<file path="config.mk">
export PLATFORM = ihp-sg13g2
export DESIGN_NAME = spi_command_dispatcher
export DESIGN_NICKNAME = d
export VERILOG_FILES = /design/src/rtl/spi_command_dispatcher.sv
export SDC_FILE = /design/constraint.sdc
export NUM_CORES = 1
export LEC_CHECK = 0
export BUFFER_PORTS_ARGS = -buffer_cell sg13g2_buf_2
export CORE_MARGIN = 20
export CORE_UTILIZATION = 41
export DETAILED_ROUTE_END_ITERATION = 8
export PLACE_DENSITY = 0.71
export SYNTH_ARGS = -nofsm -noshare
export SYNTH_HDL_FRONTEND = slang
export SYNTH_SLANG_ARGS = --single-unit
</file>
<file path="constraint.sdc">
create_clock -name clock -period 3.51 [get_ports clock]
set_input_delay 0.8775 -clock clock [delete_from_list [all_inputs] [get_ports clock]]
set_output_delay 0.8775 -clock clock [all_outputs]
set_load 0.02 [all_outputs]
</file>
<file path="src/rtl/spi_command_dispatcher.sv">
// Decodes completed SPI command8/address16/data32 transactions into RAM write, read-back and block-fill operations.
// Optional macro SPI_DISPATCH_ADDRESS_CHECK_EN rejects addresses beyond the RAM depth instead of aliasing them.
module spi_command_dispatcher #(
    parameter int ADDR_WIDTH   = 8,
    parameter int DATA_WIDTH   = 32,
    parameter int READ_LATENCY = 1
) (
    input  logic                  clock,
    input  logic                  reset_active_low,
    input  logic                  transaction_valid,
    input  logic [7:0]            command8,
    input  logic [15:0]           address16,
    input  logic [DATA_WIDTH-1:0] data32,
    output logic                  ram_write_enable,
    output logic [ADDR_WIDTH-1:0] ram_write_address,
    output logic [DATA_WIDTH-1:0] ram_write_data,
    output logic [ADDR_WIDTH-1:0] ram_read_address,
    input  logic [DATA_WIDTH-1:0] ram_read_data,
    output logic [DATA_WIDTH-1:0] data32_to_master,
    output logic                  busy,
    output logic [7:0]            error_count
);

    typedef enum logic [1:0] {
        IDLE,
        WRITE,
        READ_WAIT,
        FILL
    } state_t;

    localparam logic [7:0]            CMD_NOP   = 8'h00;
    localparam logic [7:0]            CMD_WRITE = 8'h01;
    localparam logic [7:0]            CMD_READ  = 8'h02;
    localparam logic [7:0]            CMD_FILL  = 8'h03;
    localparam logic [ADDR_WIDTH-1:0] MAX_ADDR  = '1;
    localparam logic [1:0]            LAST_WAIT = 2'(READ_LATENCY);

    state_t     state;
    state_t     state_next;
    logic [1:0] wait_count;
    logic       idle;
    logic       addr_in_range;
    logic       is_mem_cmd;
    logic       start_write;
    logic       start_read;
    logic       start_fill;
    logic       reject;
    logic       capture;
    logic       last_fill;

`ifdef SPI_DISPATCH_ADDRESS_CHECK_EN
    localparam logic [16:0] ADDR_LIMIT = 17'(2 ** ADDR_WIDTH);
`else
    // Upper address bits are deliberately dropped so out-of-range addresses alias.
    logic unused_address_bits;
    assign unused_address_bits = ^address16[15:ADDR_WIDTH];
`endif

    assign busy = (state != IDLE);

    // NOTE: every always_comb output gets a default first so no path can infer a latch.
    always_comb begin
        addr_in_range = 1'b1;
`ifdef SPI_DISPATCH_ADDRESS_CHECK_EN
        addr_in_range = ({1'b0, address16} < ADDR_LIMIT);
`endif
        idle        = (state == IDLE);
        is_mem_cmd  = (command8 == CMD_WRITE) || (command8 == CMD_READ) || (command8 == CMD_FILL);
        start_write = transaction_valid && idle && (command8 == CMD_WRITE) && addr_in_range;
        start_read  = transaction_valid && idle && (command8 == CMD_READ)  && addr_in_range;
        start_fill  = transaction_valid && idle && (command8 == CMD_FILL)  && addr_in_range;
        reject      = transaction_valid &&
                      (!idle || (!is_mem_cmd && command8 != CMD_NOP) || (is_mem_cmd && !addr_in_range));
        capture     = (state == READ_WAIT) && (wait_count == LAST_WAIT);
        last_fill   = (state == FILL) && (ram_write_address == MAX_ADDR);

        state_next = state;
        case (state)
            IDLE: begin
                if (start_write)     state_next = WRITE;
                else if (start_read) state_next = READ_WAIT;
                else if (start_fill) state_next = FILL;
            end
            WRITE:     state_next = IDLE;
            READ_WAIT: if (capture)   state_next = IDLE;
            FILL:      if (last_fill) state_next = IDLE;
            default:   state_next = IDLE;
        endcase
    end

    // NOTE: sequential state uses non-blocking assignments so every flop samples pre-edge values.
    always_ff @(posedge clock or negedge reset_active_low) begin
        if (!reset_active_low) state <= IDLE;
        else                   state <= state_next;
    end

    always_ff @(posedge clock or negedge reset_active_low) begin
        if (!reset_active_low) begin
            ram_write_enable  <= 1'b0;
            ram_write_address <= '0;
            ram_write_data    <= '0;
            ram_read_address  <= '0;
            data32_to_master  <= '0;
            error_count       <= '0;
            wait_count        <= '0;
        end else begin
            // The write address register doubles as the fill pointer; the strobe stays high through a fill.
            if (start_write || start_fill) begin
                ram_write_enable  <= 1'b1;
                ram_write_address <= address16[ADDR_WIDTH-1:0];
                ram_write_data    <= data32;
            end else if (state == FILL && !last_fill) begin
                ram_write_address <= ram_write_address + 1'b1;
            end else begin
                ram_write_enable <= 1'b0;
            end

            if (start_read) begin
                ram_read_address <= address16[ADDR_WIDTH-1:0];
                wait_count       <= '0;
            end else if (state == READ_WAIT) begin
                wait_count <= wait_count + 2'd1;
            end

            if (capture) data32_to_master <= ram_read_data;

            if (reject && error_count != 8'hFF) error_count <= error_count + 8'd1;
        end
    end

endmodule

</file>
==> results.py, run 1 <==
metrics = {
    "route": {
        "metal4_wirelength_um": 63,
        "via_per_inst": 5.562,
        "metal2_length_um": 7602,
        "ant_nets": 0,
        "top_layer": "Metal4",
        "wl_metal3_um": 7301,
        "post_drt_wl_per_cell_um": 31.85,
        "drt-total-wl_um": 14970,
        "drt_iter0_drc": 134,
        "drtPass1Iterations": 4,
        "drc": 0,
        "num_vias": 2614,
    },
    "logic_synthesis": {
        "ys_seq_area_frac": 0.6541,
        "synth_area_mm2": 0.006965,
        "ys.flop_type": "dfrbpq_1",
        "synth_commonest_cells": "dfrbpq_1 (93), mux2_1 (77), nand4_1 (9), nor2_1 (9)",
        "yosysTopAreaCell": "dfrbpq_1",
        "yosysTopAreaCellShare": 0.6541,
        "synth_cell_type_count": 25,
        "synth_fp_nets": 355,
        "ys.warnings.count": 1,
        "netlist_instances": 264,
        "synth.most_common_cell": "dfrbpq_1",
        "yosys-top-cells-area": "dfrbpq_1 (65%), mux2_1 (20%), nand4_1 (1.4%)",
        "avgSynthCellArea_um2": 26.38,
        "ys_seq_elements": 93,
    },
    "floorplan": {
        "ios": 181,
        "core_area_mm2": 0.01623,
        "num_tap_cells": 0,
        "die_w_um": 170.3,
        "dieArea_mm2": 0.02902,
        "start_util": 0.4293,
        "fp.dieH_um": 170.3,
        "rows": 33,
    },
    "clock_tree": {
        "cts_setup_buffers": 0,
        "cts_tree": "done",
        "clk_pin_slew_ns": 0.03,
        "h-tree-depth": 4,
        "cts-resized-gates": 0,
        "root_buffer": "buf_4",
        "cts_max_path_buffers": 2,
        "clk_latency_ns": 0.33,
        "ctsHoldBuffers": 0,
        "cts_buffers": 17,
        "cts_sinks": 93,
    },
    "sta": {
        "finalHoldViolCount": 0,
        "drv_fanout": 1,
        "slew_violations": 0,
        "rsz0062_at_grt": "false",
        "tightestPinTransition_ns": 0.6117,
        "fin_crit_sh": 0.6145,
        "max_freq_ghz": 0.4636,
        "clock_skew_ns": 0.003030,
        "setup_tns_ns": 0,
        "min_period_ns": 2.157,
        "relSlewSlack": 0.7560,
        "layout_setup_ws_ns": 1.353,
        "setup_viol": 0,
    },
    "placed_design": {
        "post-dp-hpwl_um": 12320,
        "gp_congestion": 0.5803,
        "dp_worst_setup_slack_ns": 0.9926,
        "io_buffers": 172,
    },
    "worst_setup_path": {
        "cp-end-kind": "flip-flop",
        "crit_top_cell": "buf_2",
        "crit_fanout": 8,
        "cp_top_family": "simple AND/OR/NAND/NOR gates",
        "start_kind": "primary input",
        "critPathRequiredTime_ns": 3.72,
        "arrival_ns": 2.37,
        "cpMaxStageDelayCell": "nand4_1",
        "crit_type": "in2reg",
        "max_stage_delay_ns": 0.58,
        "crit_chain": "buf_2, nor4_2, nand4_1, buf_2, buf_1, mux2_1",
        "critical_path_depth": 6,
        "crit_buf_inv": 3,
        "rr_worst_depth": 5,
    },
    "power": {
        "power_leakage_uw": 0.5204,
        "powerDensity_mw_per_mm2": 348.2,
        "peakVddDrop_uv": 3609,
    },
    "min_path": {
        "hp-class": "reg2reg",
        "worstHoldPathCells": 1,
    },
    "grt": {
        "grt_pass1_vias": 3004,
        "grt-ovfl-total": 0,
        "antenna_found_initial": 0,
        "track_usage": 0.06850,
        "grt_max_degree": 17,
        "grt_pass1_wl_um": 21730,
    },
    "cells_and_area": {
        "nets": 560,
        "n_antenna_cell": 0,
        "drive_above_1_share": 0.4106,
        "area_growth_pct": 28.16,
    },
    "run_status": {
        "status": "finished with violations",
        "violations": "max-fanout violations",
    },
    "flow_run": {
        "cap_violations": 0,
    },
}
-- routing by layer --
metal   GRT usage  vias to the layer above
Metal1          -                     1421
Metal2     0.1568                     1187
Metal3     0.1209                        6
Metal4          0                        0
Metal5          0                        -
-- cell families after synthesis --
family,share of synthesized area
xor gates and xnor gates,0.01459
AOI/OAI and AO/OA,0.02916
DFF,0.6541
and+or+nand+nor,0.06955
muxes,0.2006
buffers and inverters,0.03204
-- registers in the layout, indices dropped and copies added (netlist names) --
signal / cells
data32_to_master: 32
error_count: 8
ram_read_address: 8
ram_write_address: 8
ram_write_data: 32
ram_write_enable: 1
state: 2
wait_count: 2
-- worst paths after layout --
check / end / start / slack, ns
max: ram_write_data[19] / command8[2] / 1.35
min: error_count[5] / error_count[5] / 0.30
max in group asynchronous: data32_to_master[27] / reset_active_low / 2.06
min in group asynchronous: ram_write_data[31] / reset_active_low / 0.78
min reg2reg: error_count[5] / error_count[5] / 0.30
max reg2reg: ram_write_data[19] / state[0] / 1.70
-- final cells by class --
class | instances | area [µm²]
fill | 852 | 7299
clock buffer | 17 | 391.9
inverter | 6 | 32.66
clock inverter | 3 | 16.33
sequential | 93 | 4556
multi-input combinational | 154 | 2186
timing repair buffer | 197 | 1744
-- worst reg2reg max path, delay by kind of cell (launching register included) --
kind | cells | stage delay (ns)
buffers and inverters | 2 | 0.43
flip-flops | 1 | 0.25
multiplexers | 1 | 0.18
AND/OR/NAND/NOR | 2 | 0.84
-- report_power, final --
group | switching (µW) | internal (µW)
Combinational | 311 | 290
Sequential | 118 | 1790
Clock | 254 | 346
-- placed cells by master, fill, tap and decap left out, types with 5 or more instances in the layout --
cell      netlist  routed
nand4_1         9       9
o21ai_1         8       8
buf_8           0      16
nand2_1         7       7
dfrbpq_1       93      93
xnor2_1         5       5
inv_1           6       9
mux2_1         77      77
nor2_1          9       9
buf_2           3     173
a21oi_1         8       8
buf_1           2      24
-- metrics by stage --
step | hold WS [ns] | cells | util | instance area [µm²] | total power [µW]
2_1_floorplan | 0.3137 | 264 | - | 6965 | 2225
3_3_place_gp | 0.2933 | 450 | 0.5250 | 8519 | 2516
3_5_place_dp | 0.2959 | 450 | 0.5250 | 8519 | 2531
4_1_cts | 0.3031 | 470 | 0.5502 | 8927 | 3134
5_1_grt | 0.3180 | 470 | 0.5502 | 8927 | 3226
6_report | 0.2992 | 470 | 0.5502 | 8927 | 3109
Power figures use the tool's default switching activity.
==> run 2: changes to the inputs <==
--- a/config.mk
+++ b/config.mk
@@ -9,7 +9,7 @@
 export CORE_MARGIN = 20
 export CORE_UTILIZATION = 41
 export DETAILED_ROUTE_END_ITERATION = 8
-export PLACE_DENSITY = 0.71
+export PLACE_DENSITY = 0.74
 export SYNTH_ARGS = -nofsm -noshare
 export SYNTH_HDL_FRONTEND = slang
 export SYNTH_SLANG_ARGS = --single-unit
==> constraint.sdc (replaced) <==
create_clock -name clock -period 1.8 [get_ports clock]
set_input_delay 0.45 -clock clock [delete_from_list [all_inputs] [get_ports clock]]
set_output_delay 0.45 -clock clock [all_outputs]
set_load 0.02 [all_outputs]
==> run 2 against run 1 <==
- the run still ends with max-fanout violations unresolved
- wire length shrank 0.86%
- cell area rose by 0.49%
- sequential share of layout area is 0.25 points lower
- worst hold slack got worse by 0.0073 ns
- largest cell class unchanged
- clock power is 95% higher
- core utilization rose by 0.27 points
==> results.py, run 2 (synthesis results as in run 1) <==
metrics = {
    "flow_run": {
        "cap_violations": 0,
    },
    "clock_tree": {
        "h-tree-depth": 4,
        "clk_pin_slew_ns": 0.03,
        "root_buffer": "buf_4",
        "cts_tree": "done",
        "cts_sinks": 93,
        "cts_buffers": 17,
        "cts-resized-gates": 0,
        "cts_max_path_buffers": 2,
        "cts_setup_buffers": 0,
        "clk_latency_ns": 0.33,
        "ctsHoldBuffers": 0,
    },
    "worst_setup_path": {
        "rr_startpoint": "state[0]",
        "crit_fanout": 7,
        "crit_type": "reg2reg",
        "rr_worst_depth": 5,
        "cp-end-kind": "flip-flop",
        "arrival_ns": 1.60,
        "critPathRequiredTime_ns": 2.01,
        "start_kind": "flip-flop",
        "crit_path_start": "state[0]",
    },
    "power": {
        "power_frac_seq": 0.614,
        "powerDensity_mw_per_mm2": 676.8,
        "power_switching_uw": 1339,
        "comb_power_share": 0.193,
        "switching_share": 0.2206,
        "clkPwrFrac": 0.193,
        "power.total_uw": 6071,
        "peakVddDrop_uv": 10080,
        "power_leakage_uw": 0.5186,
        "p_int_uw": 4731,
    },
    "placed_design": {
        "io_buffers": 172,
        "gp_congestion": 0.5888,
        "post-dp-hpwl_um": 12180,
    },
    "floorplan": {
        "core_area_mm2": 0.01623,
        "num_tap_cells": 0,
        "start_util": 0.4293,
        "fp.dieH_um": 170.3,
        "rows": 33,
        "die_w_um": 170.3,
        "ios": 181,
        "dieArea_mm2": 0.02902,
    },
    "cells_and_area": {
        "layout_commonest_cell": "buf_2",
        "area_growth_pct": 28.78,
        "final_cell_mix": "buf_2 (177), dfrbpq_1 (93), mux2_1 (77), buf_1 (23), buf_8 (16)",
        "drive_above_1_share": 0.4177,
        "top_regs": "data32_to_master x32, ram_write_data x32",
        "n_antenna_cell": 0,
        "nets": 564,
    },
    "route": {
        "drc": 0,
        "drtPass1Iterations": 4,
        "ant_nets": 0,
        "num_vias": 2677,
        "drt-total-wl_um": 14840,
        "via_per_inst": 5.648,
        "drt_iter0_drc": 97,
        "post_drt_wl_per_cell_um": 31.31,
    },
    "grt": {
        "grt_pass1_wl_um": 21740,
        "grt_pass1_vias": 3020,
        "grt-ovfl-total": 0,
        "track_usage": 0.06823,
        "grt_max_degree": 17,
        "antenna_found_initial": 0,
    },
    "run_status": {
        "status": "finished with violations",
        "violations": "max-fanout violations",
    },
    "sta": {
        "relSlewSlack": 0.8894,
        "rsz0062_at_grt": "false",
        "max_freq_ghz": 0.7232,
        "slew_violations": 0,
        "finalHoldViolCount": 0,
        "clock_skew_ns": 0.003297,
        "tightestPinTransition_ns": 0.2774,
        "drv_fanout": 1,
        "fin_crit_sh": 0.7682,
        "min_period_ns": 1.383,
        "setup_viol": 0,
        "setup_tns_ns": 0,
    },
    "min_path": {
        "worstHoldStart": "address16[2]",
        "hp-class": "in2reg",
        "worstHoldPathCells": 3,
    },
}
## run 2: changes by cell type in the layout (fill, tap and decap cells not counted), sizes merged
cell / delta
buf: +4
## run 2: power by group through the flow
stage | combinational [µW] | sequential, µW | clock (µW)
2_1_floorplan | 356 | 3980 | 0
3_3_place_gp | 1180 | 3730 | 0
3_5_place_dp | 1190 | 3760 | 0
4_1_cts | 1200 | 3730 | 1200
5_1_grt | 1260 | 3770 | 1270
6_report | 1170 | 3730 | 1170
## run 2: per-stage QoR
stage | hold WS, ns | util | worst slack [ns] | area, µm² | instances
2_1_floorplan | 0.3137 | - | 0.4966 | 6965 | 264
3_3_place_gp | 0.2946 | 0.5277 | 0.2191 | 8562 | 454
3_5_place_dp | 0.2943 | 0.5277 | 0.1787 | 8562 | 454
4_1_cts | 0.2794 | 0.5528 | 0.4194 | 8970 | 474
5_1_grt | 0.2670 | 0.5528 | 0.3505 | 8970 | 474
6_report | 0.2920 | 0.5528 | 0.4173 | 8970 | 474
## run 2: cell type report
class                           instances  area [µm²]
Clock buffer                           17       391.9
Clock inverter                          3       16.33
Fill cell                             850        7256
Inverter                                6       32.66
Multi-Input combinational cell        154        2186
Sequential cell                        93        4556
Timing Repair Buffer                  201        1787
## run 2: worst paths after layout
| path | endpoint | slack, ns |
|---|---|---|
| worst max-delay path | ram_read_address[7] | 0.42 |
| worst min-delay path | ram_write_address[2] | 0.29 |
| worst max register to register | ram_read_address[7] | 0.42 |
| worst min register to register | error_count[5] | 0.31 |
| max in group asynchronous | ram_write_address[1] | 0.95 |
| min in group asynchronous | ram_write_data[2] | 0.37 |
## run 2: critical path: stages (launching register included)
cell,delay (ns)
dfrbpq_1,0.24
nor4_2,0.26
nand4_1,0.21
nor2_1,0.19
buf_2,0.19
mux2_1,0.18
## run 2: layer usage
metal	vias up	wire length, µm	part of all wire	track usage
Metal2	1231	7299	0.49	0.1528
Metal1	1430	-	-	-
Metal3	16	7500	0.51	0.1228
Metal4	0	39	0.0026	0.0001585
Metal5	-	0	0	0
